`src/rtl/fifo_uart_tx.sv`:
```
// Drain stage for the byte FIFO: pops one word at a time over the registered read port
// and serialises it as a UART frame. An empty FIFO is re-polled only after a back-off gap.
module fifo_uart_tx #(
    parameter int DATA_WIDTH   = 8,
    parameter int CLKS_PER_BIT = 16,
    parameter int STOP_BITS    = 1,
    parameter int POLL_GAP     = 4
) (
    input  logic                  clk,
    input  logic                  reset,
    input  logic                  enable,
    output logic                  fifo_rd_en,
    input  logic [DATA_WIDTH-1:0] fifo_rd_data,
    input  logic                  fifo_rd_val,
    output logic                  tx,
    output logic                  busy,
    output logic                  byte_done
);

    // state   | meaning
    // IDLE    | line idle, waiting for enable
    // REQ     | read strobe to FIFO this cycle
    // WAIT    | FIFO read data/valid present, decide frame or back-off
    // START   | start bit (tx low)
    // DATA    | data bits, LSB first
    // STOP    | stop bit(s), byte_done on the final cycle
    // BACKOFF | FIFO was empty, hold off before the next poll
    typedef enum logic [2:0] {
        IDLE,
        REQ,
        WAIT,
        START,
        DATA,
        STOP,
        BACKOFF
    } state_t;

    localparam int BAUD_W = $clog2(CLKS_PER_BIT);
    localparam int BIT_W  = $clog2(DATA_WIDTH + 1);
    localparam int GAP_W  = $clog2(POLL_GAP + 1);

    localparam logic [BAUD_W-1:0] BAUD_LAST = BAUD_W'(CLKS_PER_BIT - 1);
    localparam logic [BIT_W-1:0]  DATA_LAST = BIT_W'(DATA_WIDTH - 1);
    localparam logic [BIT_W-1:0]  STOP_LAST = BIT_W'(STOP_BITS - 1);
    localparam logic [GAP_W-1:0]  GAP_LAST  = GAP_W'(POLL_GAP - 1);

    state_t                state, state_nxt;
    logic [BAUD_W-1:0]     baud_cnt, baud_nxt;
    logic [BIT_W-1:0]      bit_idx, bit_nxt;
    logic [GAP_W-1:0]      gap_cnt, gap_nxt;
    logic [DATA_WIDTH-1:0] shift_reg, shift_nxt;
    logic                  baud_last;
    logic                  tx_nxt;
    logic                  busy_nxt;
    logic                  rd_en_nxt;
    logic                  done_nxt;

    always_ff @(posedge clk or posedge reset) begin
        if (reset) begin
            state      <= IDLE;
            baud_cnt   <= '0;
            bit_idx    <= '0;
            gap_cnt    <= '0;
            shift_reg  <= '0;
            tx         <= 1'b1;
            busy       <= 1'b0;
            fifo_rd_en <= 1'b0;
            byte_done  <= 1'b0;
        end else begin
            state      <= state_nxt;
            baud_cnt   <= baud_nxt;
            bit_idx    <= bit_nxt;
            gap_cnt    <= gap_nxt;
            shift_reg  <= shift_nxt;
            tx         <= tx_nxt;
            busy       <= busy_nxt;
            fifo_rd_en <= rd_en_nxt;
            byte_done  <= done_nxt;
        end
    end

    always_comb begin
        state_nxt = state;
        baud_nxt  = baud_cnt;
        bit_nxt   = bit_idx;
        gap_nxt   = gap_cnt;
        shift_nxt = shift_reg;
        baud_last = (baud_cnt == BAUD_LAST);

        case (state)
            IDLE: begin
                if (enable) state_nxt = REQ;
            end
            REQ: begin
                state_nxt = WAIT;
            end
            WAIT: begin
                if (fifo_rd_val) begin
                    shift_nxt = fifo_rd_data;
                    baud_nxt  = '0;
                    state_nxt = START;
                end else begin
                    gap_nxt   = '0;
                    state_nxt = BACKOFF;
                end
            end
            START: begin
                if (baud_last) begin
                    baud_nxt  = '0;
                    bit_nxt   = '0;
                    state_nxt = DATA;
                end else begin
                    baud_nxt = baud_cnt + 1'b1;
                end
            end
            DATA: begin
                if (baud_last) begin
                    baud_nxt  = '0;
                    shift_nxt = shift_reg >> 1;
                    if (bit_idx == DATA_LAST) begin
                        bit_nxt   = '0;
                        state_nxt = STOP;
                    end else begin
                        bit_nxt = bit_idx + 1'b1;
                    end
                end else begin
                    baud_nxt = baud_cnt + 1'b1;
                end
            end
            STOP: begin
                if (baud_last) begin
                    baud_nxt = '0;
                    if (bit_idx == STOP_LAST) begin
                        bit_nxt   = '0;
                        state_nxt = enable ? REQ : IDLE;
                    end else begin
                        bit_nxt = bit_idx + 1'b1;
                    end
                end else begin
                    baud_nxt = baud_cnt + 1'b1;
                end
            end
            BACKOFF: begin
                if (gap_cnt == GAP_LAST) begin
                    state_nxt = IDLE;
                end else begin
                    gap_nxt = gap_cnt + 1'b1;
                end
            end
            default: begin
                state_nxt = IDLE;
            end
        endcase

        // Outputs are decoded from the next-state values so the registers line up with the state.
        tx_nxt = 1'b1;
        if (state_nxt == START) begin
            tx_nxt = 1'b0;
        end else if (state_nxt == DATA) begin
            tx_nxt = shift_nxt[0];
        end
        busy_nxt  = (state_nxt == START) || (state_nxt == DATA) || (state_nxt == STOP);
        rd_en_nxt = (state_nxt == REQ);
        done_nxt  = (state_nxt == STOP) && (baud_nxt == BAUD_LAST) && (bit_nxt == STOP_LAST);
    end

endmodule

```
`config.mk`:
```
export PLATFORM = asap7
export DESIGN_NAME = fifo_uart_tx
export DESIGN_NICKNAME = d
export VERILOG_FILES = /design/src/rtl/fifo_uart_tx.sv
export SDC_FILE = /design/constraint.sdc
export NUM_CORES = 1
export LEC_CHECK = 0
export ABC_AREA = 1
export BUFFER_PORTS_ARGS = -buffer_cell BUFx3_ASAP7_75t_R
export CAP_MARGIN = 20
export CORE_ASPECT_RATIO = 1.2
export CORE_MARGIN = 2.5
export CORE_UTILIZATION = 55
export CORNER = WC
export CTS_CLUSTER_DIAMETER = 20
export CTS_CLUSTER_SIZE = 24
export DETAILED_ROUTE_END_ITERATION = 10
export HOLD_SLACK_MARGIN = 12.0
export PLACE_DENSITY = 0.78
export SLEW_MARGIN = 20
export SYNTH_ARGS = -nofsm -noshare
export SYNTH_HDL_FRONTEND = slang
export SYNTH_SLANG_ARGS = --single-unit
```
`constraint.sdc`:
```
# times in ps, capacitances in fF
create_clock -name clk -period 470 [get_ports clk]
set_input_delay 94 -clock clk [delete_from_list [all_inputs] [get_ports clk]]
set_output_delay 94 -clock clk [all_outputs]
set_load 0.5 [all_outputs]
```
`asap7_excerpts/config.mk`:
```
# Excerpt of asap7/config.mk
# A value set with ?= is a default, which the design's own settings replace.
export DONT_USE_CELLS          = *x1p*_ASAP7* *xp*_ASAP7*
export DONT_USE_CELLS          += SDF* ICG*
export IO_PLACER_H             ?= M4
export IO_PLACER_V             ?= M5
export MIN_ROUTING_LAYER       ?= M2
export MIN_CLK_ROUTING_LAYER   ?= M4
export MAX_ROUTING_LAYER       ?= M7
```
`asap7_excerpts/tech.lef`:
```
# Excerpt of asap7/lef/asap7_tech_1x_201209.lef
LAYER M2
  TYPE ROUTING ;
  DIRECTION HORIZONTAL ;
  WIDTH 0.018 ;
  PITCH 0.045 0.036 ;
END M2
LAYER M3
  TYPE ROUTING ;
  DIRECTION VERTICAL ;
  PITCH 0.036 ;
  WIDTH 0.018 ;
END M3
LAYER M4
  TYPE ROUTING ;
  DIRECTION HORIZONTAL ;
  PITCH 0.048 ;
  WIDTH 0.024 ;
END M4
LAYER M5
  TYPE ROUTING ;
  DIRECTION VERTICAL ;
  PITCH 0.048 ;
  WIDTH 0.024 ;
END M5
LAYER M6
  TYPE ROUTING ;
  DIRECTION HORIZONTAL ;
  PITCH 0.064 ;
  WIDTH 0.032 ;
END M6
LAYER M7
  TYPE ROUTING ;
  DIRECTION VERTICAL ;
  PITCH 0.064 ;
  WIDTH 0.032 ;
  TYPE ROUTING ;
  DIRECTION VERTICAL ;
END M7
# Excerpt of asap7/lef/asap7sc7p5t_28_R_1x_220121a.lef
SITE asap7sc7p5t
  CLASS CORE ;
  SIZE 0.054 BY 0.270 ;
END asap7sc7p5t
```
`asap7_excerpts/setRC.tcl`:
```
# Excerpt of asap7/setRC.tcl
# Resistance in kohm and capacitance in fF, per um of wire. Final timing uses extracted values instead.
set_layer_rc -layer M2 -resistance 4.62311E-02 -capacitance 1.84542E-01
set_layer_rc -layer M3 -resistance 3.63251E-02 -capacitance 1.53955E-01
set_layer_rc -layer M4 -resistance 2.03083E-02 -capacitance 1.89434E-01
set_layer_rc -layer M5 -resistance 1.93005E-02 -capacitance 1.71593E-01
set_layer_rc -layer M6 -resistance 1.18619E-02 -capacitance 1.76146E-01
set_layer_rc -layer M7 -resistance 1.25311E-02 -capacitance 1.47030E-01
set_wire_rc -signal -resistance 3.23151E-02 -capacitance 1.73323E-01
set_wire_rc -clock -resistance 5.13971E-02 -capacitance 1.44549E-01
```
`asap7_excerpts/cells.lib`:
```
/* Parts of the Liberty data used for synthesis and timing (excerpt, values as in the source).
   Cells: for some kinds of gate, the type with the most instances after synthesis (run 1). Some
   cells of the worst setup path after synthesis (run 1) are included. Some of that path's arcs have
   their delay table, with only the index points near the path's slews and loads. Of an arc's
   conditions, only those that set its delay on the path are kept. Further tables are examples, with
   their first few index points only. Units and nominal conditions, the same in each file, are given
   once. Everything else is left out. */
/* asap7/lib/NLDM/asap7sc7p5t_AO_RVT_SS_nldm_211120.lib.gz */
library (asap7sc7p5t_AO_RVT_SS_nldm_211120) {
  delay_model : table_lookup;
  capacitive_load_unit (1,ff);
  leakage_power_unit : "1pW";
  time_unit : "1ps";
  voltage_unit : "1V";
  nom_temperature : 100;
  nom_voltage : 0.63;
  operating_conditions (PVT_0P63V_100C) {
    process : 1;
    temperature : 100;
    voltage : 0.63;
  }
  lu_table_template (delay_template_7x7_x1) {
    variable_1 : input_net_transition;
    variable_2 : total_output_net_capacitance;
  }
  cell (AO21x1_ASAP7_75t_R) {
    area : 0.08748;
    pin (Y) {
      direction : output;
      function : "(A1 * A2) + (B)";
      max_capacitance : 46.08;
      timing () {
        related_pin : "A1";
        timing_sense : positive_unate;
        timing_type : combinational;
        cell_fall (delay_template_7x7_x1) {
          index_1 ("20, 40, 80");
          index_2 ("1.44, 2.88");
          values ( \
            "38.566, 46.5066", \
            "44.5827, 52.5318", \
            "53.6596, 61.813" \
          );
        }
      }
    }
    pin (A1) {
      direction : input;
      capacitance : 0.514506;
    }
    pin (A2) {
      direction : input;
      capacitance : 0.528252;
    }
    pin (B) {
      direction : input;
      capacitance : 0.529141;
    }
  }
}
/* asap7/lib/NLDM/asap7sc7p5t_INVBUF_RVT_SS_nldm_220122.lib.gz */
library (asap7sc7p5t_INVBUF_RVT_SS_nldm_211120) {
  lu_table_template (delay_template_7x7_x1) {
    variable_1 : input_net_transition;
    variable_2 : total_output_net_capacitance;
  }
  cell (BUFx6f_ASAP7_75t_R) {
    area : 0.1458;
    pin (Y) {
      direction : output;
      function : "A";
      max_capacitance : 184.32;
      timing () {
        related_pin : "A";
        timing_sense : positive_unate;
        timing_type : combinational;
        cell_fall (delay_template_7x7_x1) {
          index_1 ("10, 20, 40, 80");
          index_2 ("5.76, 11.52");
          values ( \
            "28.6431, 34.2268", \
            "32.1925, 37.8381", \
            "39.0962, 44.7122", \
            "49.4843, 55.4354" \
          );
        }
      }
    }
    pin (A) {
      direction : input;
      capacitance : 1.11924;
    }
  }
  cell (INVx1_ASAP7_75t_R) {
    area : 0.04374;
    leakage_power () {
      value : 707.158;
    }
    pin (Y) {
      direction : output;
      function : "!A";
      max_capacitance : 46.08;
    }
    pin (A) {
      direction : input;
      capacitance : 0.578766;
    }
  }
}
/* asap7/lib/NLDM/asap7sc7p5t_OA_RVT_SS_nldm_211120.lib.gz */
library (asap7sc7p5t_OA_RVT_SS_nldm_211120) {
  lu_table_template (delay_template_7x7_x1) {
    variable_1 : input_net_transition;
    variable_2 : total_output_net_capacitance;
  }
  cell (OAI21x1_ASAP7_75t_R) {
    area : 0.11664;
    pin (Y) {
      direction : output;
      function : "(!A1 * !A2) + (!B)";
      max_capacitance : 46.08;
      timing () {
        related_pin : "B";
        timing_sense : negative_unate;
        timing_type : combinational;
        when : "(!A1 * A2)";
        cell_fall (delay_template_7x7_x1) {
          index_1 ("40, 80");
          index_2 ("0.72, 1.44, 2.88, 5.76");
          values ( \
            "21.2404, 25.5968, 32.918, 45.6785", \
            "27.8851, 33.9448, 43.7124, 59.3138" \
          );
        }
      }
    }
    pin (A1) {
      direction : input;
      capacitance : 1.02824;
    }
    pin (A2) {
      direction : input;
      capacitance : 0.874367;
    }
    pin (B) {
      direction : input;
      capacitance : 1.16756;
    }
  }
}
/* asap7/lib/NLDM/asap7sc7p5t_SEQ_RVT_SS_nldm_220123.lib */
library (asap7sc7p5t_SEQ_RVT_SS_nldm_220123) {
  lu_table_template (delay_template_7x7) {
    variable_1 : input_net_transition;
    variable_2 : total_output_net_capacitance;
  }
  power_lut_template (passive_power_template_7x1) {
    variable_1 : input_transition_time;
  }
  cell (DFFASRHQNx1_ASAP7_75t_R) {
    area : 0.37908;
    leakage_power () {
      value : 4004.39;
    }
    pin (QN) {
      direction : output;
      function : "IQN";
      max_capacitance : 46.08;
      timing () {
        related_pin : "CLK";
        timing_sense : non_unate;
        timing_type : rising_edge;
        cell_fall (delay_template_7x7) {
          index_1 ("5, 10");
          index_2 ("2.88, 5.76, 11.52");
          values ( \
            "103.894, 124.444, 157.11", \
            "105.75, 126.286, 158.988" \
          );
        }
      }
    }
    pin (CLK) {
      direction : input;
      capacitance : 0.433982;
      internal_power () {
        when : "(!D * !RESETN * !SETN * !QN)";
        rise_power (passive_power_template_7x1) {
          index_1 ("5, 10, 20");
          values ( \
            "0.212268, 0.210696, 0.208206" \
          );
        }
      }
    }
    pin (D) {
      direction : input;
      capacitance : 0.527811;
    }
    pin (RESETN) {
      direction : input;
      capacitance : 0.704025;
    }
    pin (SETN) {
      direction : input;
      capacitance : 1.02641;
    }
    ff (IQN,IQNN) {
      clear : "!SETN";
      clocked_on : "CLK";
      next_state : "!D";
      preset : "!RESETN";
    }
  }
}
/* asap7/lib/NLDM/asap7sc7p5t_SIMPLE_RVT_SS_nldm_211120.lib.gz */
library (asap7sc7p5t_SIMPLE_RVT_SS_nldm_211120) {
  lu_table_template (delay_template_7x7_x1) {
    variable_1 : input_net_transition;
    variable_2 : total_output_net_capacitance;
  }
  cell (NAND2x1_ASAP7_75t_R) {
    area : 0.08748;
    leakage_power () {
      value : 1019.9;
    }
    pin (Y) {
      direction : output;
      function : "(!A) + (!B)";
      max_capacitance : 46.08;
      timing () {
        related_pin : "B";
        timing_sense : negative_unate;
        timing_type : combinational;
        cell_fall (delay_template_7x7_x1) {
          index_1 ("20, 40");
          index_2 ("0.72, 1.44");
          values ( \
            "13.6523, 17.3212", \
            "17.6222, 22.6604" \
          );
        }
      }
    }
    pin (A) {
      direction : input;
      capacitance : 0.924899;
    }
    pin (B) {
      direction : input;
      capacitance : 0.924444;
    }
  }
  cell (NOR2x1_ASAP7_75t_R) {
    area : 0.08748;
    leakage_power () {
      value : 1352.53;
    }
    pin (Y) {
      direction : output;
      function : "(!A * !B)";
      max_capacitance : 46.08;
    }
    pin (A) {
      direction : input;
      capacitance : 0.940205;
    }
    pin (B) {
      direction : input;
      capacitance : 0.955654;
    }
  }
}
```
## Word-level counts from Yosys, hierarchy flattened

Index checks and enable logic that the tools add are counted.

| cells by class | value |
|---|---|
| add/sub/neg operators | 3 |
| muxes and demuxes | 27 |
| equal/unequal tests | 18 |
| reduce and logical (&&, ||, !) cells | 12 |

Operators by type and width:

| cell | number |
|---|---|
| $mux 3 | 10 |
| $mux 4 | 7 |
| $pmux 3 s7 | 1 |
| $mux 8 | 2 |
| $pmux 8 s2 | 1 |
| $eq 3x3->1 const B | 5 |
| $eq 3x2->1 const B | 4 |
| $pmux 4 s3 | 1 |
| $add 4x1->4 const B | 2 |
| $eq 4x4->1 const B | 2 |
| $logic_not 4->1 | 2 |
| $ne 2x2->1 const B | 4 |
| $pmux 4 s2 | 1 |
| $eq 3x1->1 const B | 2 |
| $pmux 3 s2 | 1 |
| $reduce_and 3->1 | 2 |
| $eq 4x3->1 const B | 1 |
| $reduce_bool 2->1 | 2 |
| $add 3x1->3 const B | 1 |
| $logic_not 3->1 | 1 |
| $mux 1 | 3 |
| $reduce_or 3->1 | 1 |
| $logic_and 1x1->1 | 2 |
| $logic_or 1x1->1 | 2 |

| word-level totals | value |
|---|---|
| input bits | 12 |
| word-level logic and storage cells | 70 |
| flip-flop bits (word level) | 26 |
| output and inout port bits | 4 |

## Longest topological paths before layout

Gate-level depths: netlist (run 1).

| logic depth | value |
|---|---|
| depth in word-level cells | 7 |
| mapped depth | 12 |
| mapped depth without buffers | 10 |

## Worst setup path before layout (run 1)

Ideal clock, no wire load.

| path | value |
|---|---|
| path type | flip-flop to flip-flop |
| from | register state[0] |
| to | register byte_done |
| data arrival time | 392.5 ps |
| data required time | 435.0 ps |
| cell stages (with the launch flop) | 10 |
| library setup time | 35.0 ps |
| clock period less this slack | 427.5 ps |
| slack | 42.5 ps |
| buffers on the path | 1 |
| path through | DFFASRHQNx1 > OAI21x1 > NAND2x2 > BUFx6f > AO21x1 > NAND2x1 > OAI21x1 > NOR2x1 > NAND2x1 > NOR2x1 |

| between the ends | value |
|---|---|
| longest elaborated chain between the ends | 6 |
| elaborated cells on any way between the ends | 23 |
| those cells by class | eq/ne (8); mux (10); reduce/logical (5) |

RTL lines:

| element | line | text |
|---|---|---|
| start, declared | 47 | `state_t state, state_nxt;` |
| start signal, assigned | 70 | `state <= state_nxt;` |
| $eq 3x3->1 (tied with other cells) | 90 | `case (state)` |
| $reduce_or 3->1 (no source line) (tied with other cells) | - |  |
| $pmux 4 s2 or $pmux 3 s7 (tied branches) | 90 |  |
| $eq 4x4->1 or $eq 3x3->1 (tied branches) | 164 | `done_nxt = (state_nxt == STOP) && (baud_nxt == BAUD_LAST) && (bit_nxt == STOP_LAST);` |
| $logic_and 1x1->1 | 164 |  |
| $logic_and 1x1->1 (*) | 164 |  |
| named net done_nxt | 56 | `logic done_nxt;` |
| end signal, assigned | 78 | `byte_done <= done_nxt;` |
| end, declared | 17 | `output logic byte_done` |

The timed path passes the listed nets; every way through them passes the cells marked *.
A chain may end at the register's enable or synchronous reset.

## Worst setup path after layout (run 1)

Ends and elaborated chain as after synthesis.

## The excerpt's cells in the synthesized netlist (run 1)

Instances and area:

| cell type | number | area (um^2) |
|---|---|---|
| INVx1 | 32 | 1.400 |
| DFFASRHQNx1 | 26 | 9.856 |
| NAND2x1 | 21 | 1.837 |
| NOR2x1 | 17 | 1.487 |
| OAI21x1 | 11 | 1.283 |
| AO21x1 | 4 | 0.350 |
| BUFx6f | 2 | 0.292 |
| other types (21) | 68 | 8.923 |
| all cells | 181 | 25.428 |

## Cell delays on the worst setup path before layout (run 1)

Ideal clock, no wire load.

| start of the path | value |
|---|---|
| path type | flip-flop to flip-flop |
| launch clock arrival | 0.0 ps |

Arcs:

| cell type | arc | transitions | input slew (ps) | fanout | load (fF) | cell delay (ps) |
|---|---|---|---|---|---|---|
| DFFASRHQNx1 | CLK->QN | rise->fall | 0.0 | 6 | 7.45 | 132.2 |
| OAI21x1 | A1->Y | fall->rise | 102.2 | 2 | 2.81 | 55.1 |
| NAND2x2 | B->Y | rise->fall | 71.2 | 2 | 1.67 | 22.7 |
| BUFx6f | A->Y | fall->fall | 26.0 | 10 | 9.91 | 38.3 |
| AO21x1 | A1->Y | fall->fall | 23.9 | 2 | 1.80 | 41.7 |
| NAND2x1 | B->Y | fall->rise | 26.4 | 1 | 1.17 | 22.6 |
| OAI21x1 | B->Y | rise->fall | 41.6 | 2 | 1.52 | 26.3 |
| NOR2x1 | A->Y | fall->rise | 28.6 | 1 | 0.92 | 21.5 |
| NAND2x1 | B->Y | rise->fall | 23.8 | 1 | 0.94 | 15.6 |
| NOR2x1 | A->Y | fall->rise | 17.4 | 1 | 0.53 | 16.4 |

| end of the path | value |
|---|---|
| data arrival time | 392.5 ps |
| data required time | 435.0 ps |
| slack | 42.5 ps |

==> summary.md, run 1 <==
| Metric | Value |
|---|---|
| Outcome | `finished clean` |
| Mapped Area | `25.4 µm²` |
| Leading area contributor after synthesis | `DFFASRHQNx1` |
| Sw frac | `48.0%` |
| TritonCTS clock tree | `done` |
| # setup viols final | `0` |
| Final min period | `roughly 450 ps` |
| Worst r2r path cells | `8` |
| CP arrival | `494 ps` |
| Share of layout cells above drive strength 1 | `around a quarter` |
| Drt first-iter violations | `25` |
| Worst Path Max Fanout | `11` |
| Dpl cells | `between 200 and 300` |
| Pin count of the biggest net entering global routing | `15` |
| Period Utilization, post-route | `a little over nine tenths` |
| Core area | `approximately 43 µm²` |
| Max-slew violation count | `0` |
| Area grow syn2layout | `15.1%` |
| Clock sink count | `26` |
| Gate power share | `between 60 and 70%` |
| DRT Pass-1 Iters | `5` |
| Power Density | `~8700 nW/µm²` |
| CP Capture Type | `flip-flop` |
| Most frequent cell after synthesis | `INVx1` |
| Setup TNS | `0 ps` |
| # diodes | `0` |
| WL final | `between 400 and 500 µm` |
| Final Hold Vio Count | `0` |
| Internal power | `132 µW` |
| Vias | `roughly 1600` |
| FFs w/ async S/R, synth | `100%` |
| Num ports | `16` |
| RePlAce Congestion | `0.501` |
| Clock Path Buffers | `2` |
| Fmax achieved | `~2.2 GHz` |
| Largest cells by area after synthesis | `DFFASRHQNx1 (39%), NAND2x1 (7.2%), NOR2x1 (5.8%)` |
| Vias in the first global route | `between 1500 and 2000` |
| WL per Instance | `around 1.5 µm` |
| Worst skew pair latency | `74 ps` |
| Clock power share | `between 7 and 8%` |
| Crit path kind | `reg2reg` |
| CTS buffer count | `3` |
| Antenna Nets Post-Route | `0` |
| Netlist cell types | `28` |
| Number of synthesis warnings | `1` |
| GR Util All Layers | `under 10%` |
| Initial Util | `about three fifths` |
| Rel. slew slack | `about 45%` |
| Via density per instance | `5.70` |
| Post-Synthesis Cells | `between 150 and 200` |
| Synth Register Bits | `26` |
| PostCTS Resize Cnt | `0` |
| Fin cells | `279` |
| Seq/Total Area, Yosys | `about two fifths` |
| Worst slew pin tran | `~180 ps` |
| Clock Tree Root | `BUFx2` |
| Setup Skew | `8.12 ps` |
| Sequential power share | `between 30% and 40%` |
| Overflow after GRT | `0` |
| Nets@finish | `around 240` |
| H-tree depth | `1` |
| Synth cell count leaders | `INVx1 (32), DFFASRHQNx1 (26), NAND2x1 (21)` |
| RSZ-0062 raised after global routing | `false` |
| DRC viols | `0` |
| First-pass GRT wire length | `roughly 720 µm` |
| Die ar. | `roughly 140 µm²` |
| Post-detail-place hpwl | `between 300 and 400 µm` |
| Peak supply drop | `just under 2000 µV` |
| Die H | `between 10 and 15 µm` |
| Critical path required time | `slightly above 500 ps` |
| Worst hold path depth | `2` |
| Max reg flops | `8` |
| LEAKAGE | `approximately 0.26 µW` |
| # rows | `26` |
| Max-Cap Viols | `0` |
| CP Launch Type | `flip-flop` |
| Number of I/O port buffers | `15` |
| Chip Width | `11.2 µm` |
| Syn Area/Cell | `0.140 µm²` |
| Top FF cell, synth | `DFFASRHQNx1` |
| Yosys top cell area share | `between 30% and 40%` |
| P_sw | `around 120 µW` |
| Worst-path clk slew | `between 60 and 70 ps` |
| Hold crit path type | `in2reg` |
[final timing paths]
| kind | startpoint | endpoint | slack (ps) |
|---|---|---|---|
| min | fifo_rd_data[7] | shift_reg[7] | 38 |
| min reg2reg | gap_cnt[2] | gap_cnt[2] | 87 |
| max reg2reg | state[0] | byte_done | 24 |
| max | state[0] | byte_done | 24 |
| min in group asynchronous | reset | gap_cnt[1] | 48 |
| max in group asynchronous | reset | bit_idx[2] | 279 |
[logic make-up (layout without fill, tap and decap cells)]
logic type             Yosys count  in the layout  synth area share (%)
buffers and inverters           41             62                  10.3
AOI/OAI and AO/OA               36             36                  17.2
and+or+nand+nor                 77             77                  33.6
DFF                             26             26                  38.8
other                            1             26                 0.172
[per-stage QoR]
| step | hold slack [ps] | area, µm² | setup WS, ps | power, µW | util [%] |
|---|---|---|---|---|---|
| finish | 38.3 | 29.3 | 24.0 | 254 | 67.7 |
| global route | 33.1 | 29.3 | 3.55 | 266 | 67.7 |
| CTS | 37.3 | 29.2 | 22.5 | 255 | 67.6 |
| detailed placement | 89.7 | 29.0 | 26.9 | 236 | 67.1 |
| global placement | 88.4 | 29.0 | 37.9 | 233 | 67.1 |
| floorplan | 84.2 | 26.5 | 42.5 | 227 | - |
[worst max-delay path: stages, from the launching register on]
cell,delay (ps)
DFFASRHQNx1,145
OAI21x1,54
NAND2x2,54
AO21x1,55
NAND2x1,25
OAI21x1,28
NOR2x1,23
NAND2x1,16
NOR2x1,17
[what timing repair did]
| item | 4_1_cts | 5_1_grt |
|---|---|---|
| hold buffers | 0 | 0 |
| setup endpoints to repair | 0 | 1 |
| setup buffers | 0 | 1 |
| endpoints found under the hold margin | 0 | 0 |
[area by class of cell]
class                           count  area [µm²]
Tie cell                           26        1.14
Fill cell                         241        13.9
Timing Repair Buffer               22        1.84
Sequential cell                    26        9.86
Clock buffer                        3       0.219
Inverter                           37        1.79
Tap cell                           52        1.52
Multi-Input combinational cell    113        12.9
[routing by layer]
layer  wire [µm]  track usage [%]
M5            16             1.25
M4            33             1.31
M2           141             7.94
M3           223             8.43
M6             0                0
M7             0                0
[power by group through the flow]
| stage | Combinational [µW] | Clock [µW] | Sequential (µW) |
|---|---|---|---|
| 6_report | 153 | 19.2 | 81.7 |
| 5_1_grt | 163 | 20.8 | 83.0 |
| 4_1_cts | 153 | 19.5 | 81.9 |
| 3_5_place_dp | 153 | 0 | 83.4 |
| 3_3_place_gp | 150 | 0 | 83.0 |
| 2_1_floorplan | 143 | 0 | 83.9 |
[cells in the final DEF, fill, tap and decap left out, types with 5 or more instances in the layout]
master / count
NOR2x1: 17
TIEHIx1: 26
BUFx3: 16
AND2x2: 10
DFFASRHQNx1: 26
NOR3x1: 5
BUFx2: 9
NOR2x2: 6
AOI21x1: 9
INVx1: 32
NAND2x2: 9
NAND2x1: 21
OAI21x1: 11
Note: power is estimated with default switching activity, not from simulation.
==> run 2, diff against run 1 <==
--- a/config.mk
+++ b/config.mk
@@ -8,7 +8,7 @@
 export ABC_AREA = 1
 export BUFFER_PORTS_ARGS = -buffer_cell BUFx3_ASAP7_75t_R
 export CAP_MARGIN = 20
-export CORE_ASPECT_RATIO = 1.2
+export CORE_ASPECT_RATIO = 0.9
 export CORE_MARGIN = 2.5
 export CORE_UTILIZATION = 55
 export CORNER = WC
==> summary.md, run 2 (synthesized netlist as in run 1, its figures left out) <==
| Metric | Value |
|---|---|
| Critical path required time | `522 ps` |
| DRC viols | `0` |
| Crit path to | `byte_done` |
| Fmax achieved | `around 2.2 GHz` |
| # setup viols final | `0` |
| FF-to-FF Start | `state[0]` |
| Number of I/O port buffers | `15` |
| H-tree depth | `1` |
| CP arrival | `approximately 500 ps` |
| Setup crit start | `state[0]` |
| WL per Instance | `about 1.5 µm` |
| Final Hold Vio Count | `0` |
| CTS buffer count | `3` |
| Vias in the first global route | `between 1000 and 1500` |
| GR Util All Layers | `roughly 3.6%` |
| Rel. slew slack | `45.9%` |
| Dpl cells | `roughly 270` |
| Setup Skew | `8.06 ps` |
| Max reg flops | `8` |
| M3 WL | `187 µm` |
| Antenna Nets Post-Route | `0` |
| Fin cells | `between 200 and 300` |
| WL final | `a little over 400 µm` |
| LEAKAGE | `between 0.2 and 0.3 µW` |
| Pin count of the biggest net entering global routing | `27` |
| Worst-path clk slew | `about 68 ps` |
| Setup slack, reg-to-reg | `between 15 and 20 ps` |
| Outcome | `finished clean` |
| Overflow after GRT | `0` |
| First-pass GRT wire length | `between 600 and 700 µm` |
| WL M2 | `between 150 and 200 µm` |
| Post-detail-place hpwl | `between 300 and 400 µm` |
| Vias | `~1600` |
| Crit path kind | `reg2reg` |
| Max-slew violation count | `0` |
| Power Density | `just under 9000 nW/µm²` |
| Final min period | `between 400 and 500 ps` |
| Num ports | `16` |
| Filler instances | `241` |
| Most frequent cells in the layout | `INVx1 (32), DFFASRHQNx1 (26), TIEHIx1 (26)` |
| Core area | `about 44 µm²` |
| Hold Slack | `36.1 ps` |
| Worst slew pin tran | `around 170 ps` |
| CP Capture Type | `flip-flop` |
| Clock sink count | `26` |
| Max-Cap Viols | `0` |
| RSZ-0062 raised after global routing | `false` |
| TritonCTS clock tree | `done` |
| Clock Tree Root | `BUFx2` |
| Die H | `around 11 µm` |
| Initial Util | `57.4%` |
| Area grow syn2layout | `15.3%` |
| # rows | `23` |
| Via density per instance | `5.71` |
| Commonest non-fill, non-tap cell in the layout | `INVx1` |
| Setup TNS | `0 ps` |
| Die ar. | `139 µm²` |
| Worst skew pair latency | `around 76 ps` |
| Worst hold path depth | `2` |
| Peak supply drop | `just under 3000 µV` |
| Drt first-iter violations | `29` |
| Chip Width | `12.2 µm` |
| M4 routed WL | `approximately 27 µm` |
| Worst Path Max Fanout | `11` |
| Hold_buf cts | `0` |
| Worst r2r path cells | `8` |
| # diodes | `0` |
| Hold crit path type | `in2reg` |
| Share of layout cells above drive strength 1 | `26.6%` |
| RePlAce Congestion | `roughly 0.53` |
| Period Utilization, post-route | `a little over nine tenths` |
| DRT Pass-1 Iters | `3` |
| CP Launch Type | `flip-flop` |
| Critical R2R Capture | `byte_done` |
| Nets@finish | `242` |
| Clock Path Buffers | `2` |
-- run 2: changes by cell type in the layout (fill, tap and decap cells not counted) --
cell / delta
BUFx6f: +1
INVx3: +1
-- run 2: timing repair --
action,in CTS,in global routing
endpoints found under the setup margin,0,1
setup buffers,0,3
resized for setup,0,0
-- run 2: metrics by stage --
stage | area (µm²) | worst slack, ps | util (%) | power (µW)
after floorplan | 26.5 | 42.5 | - | 227
after CTS | 29.0 | 9.94 | 65.6 | 257
after detailed placement | 28.7 | 20.6 | 64.9 | 236
after global placement | 28.7 | 29.6 | 64.9 | 235
after global routing | 29.3 | 2.67 | 66.2 | 268
final | 29.3 | 17.4 | 66.2 | 256
-- run 2: how the worst min path moves through the flow --
stage                               start           end  slack (ps)
after floorplan                gap_cnt[2]    gap_cnt[2]          84
after global placement         gap_cnt[2]    gap_cnt[2]          87
after detailed placement       gap_cnt[2]    gap_cnt[2]          89
after CTS                 fifo_rd_data[7]  shift_reg[7]          33
after global routing      fifo_rd_data[7]  shift_reg[7]          30
final                     fifo_rd_data[7]  shift_reg[7]          36
-- run 2: report_power, final --
group          internal [µW]  total, µW  switching, µW
Sequential              70.4       82.0           11.5
Combinational           56.0        153           96.3
Clock                   5.98       21.4           15.5
Total                    132        256            123
-- run 2: critical path, cell delays in order, from the launching register on --
cell	delay, ps
DFFASRHQNx1	149
OAI21x1	56
NAND2x2	54
OR3x1	60
NAND2x1	29
NAND2x1	20
NOR2x1	23
NAND2x1	18
NOR2x1	15
-- run 2: layout make-up --
cell class / count / area, µm² / area share [%]
well taps: 46 / 1.34 / 4.57
clock buffers: 3 / 0.219 / 0.746
repair buffers: 23 / 1.98 / 6.76
inverters: 37 / 1.79 / 6.12
flip-flops and latches: 26 / 9.86 / 33.6
tie cells: 26 / 1.14 / 3.88
clock inverters: 1 / 0.0729 / 0.249
multi-input cells: 113 / 12.9 / 44.1
-- run 2: per-layer routing --
| layer | global-route usage [%] | share of wire (%) | vias up |
|---|---|---|---|
| M2 | 8.71 | 42 | 858 |
| M1 | - | - | 635 |
| M7 | 0 | 0 | - |
| M4 | 0.965 | 6.7 | 14 |
| M6 | 0 | 0 | 0 |
| M3 | 6.51 | 46 | 63 |
| M5 | 1.55 | 5.0 | 0 |
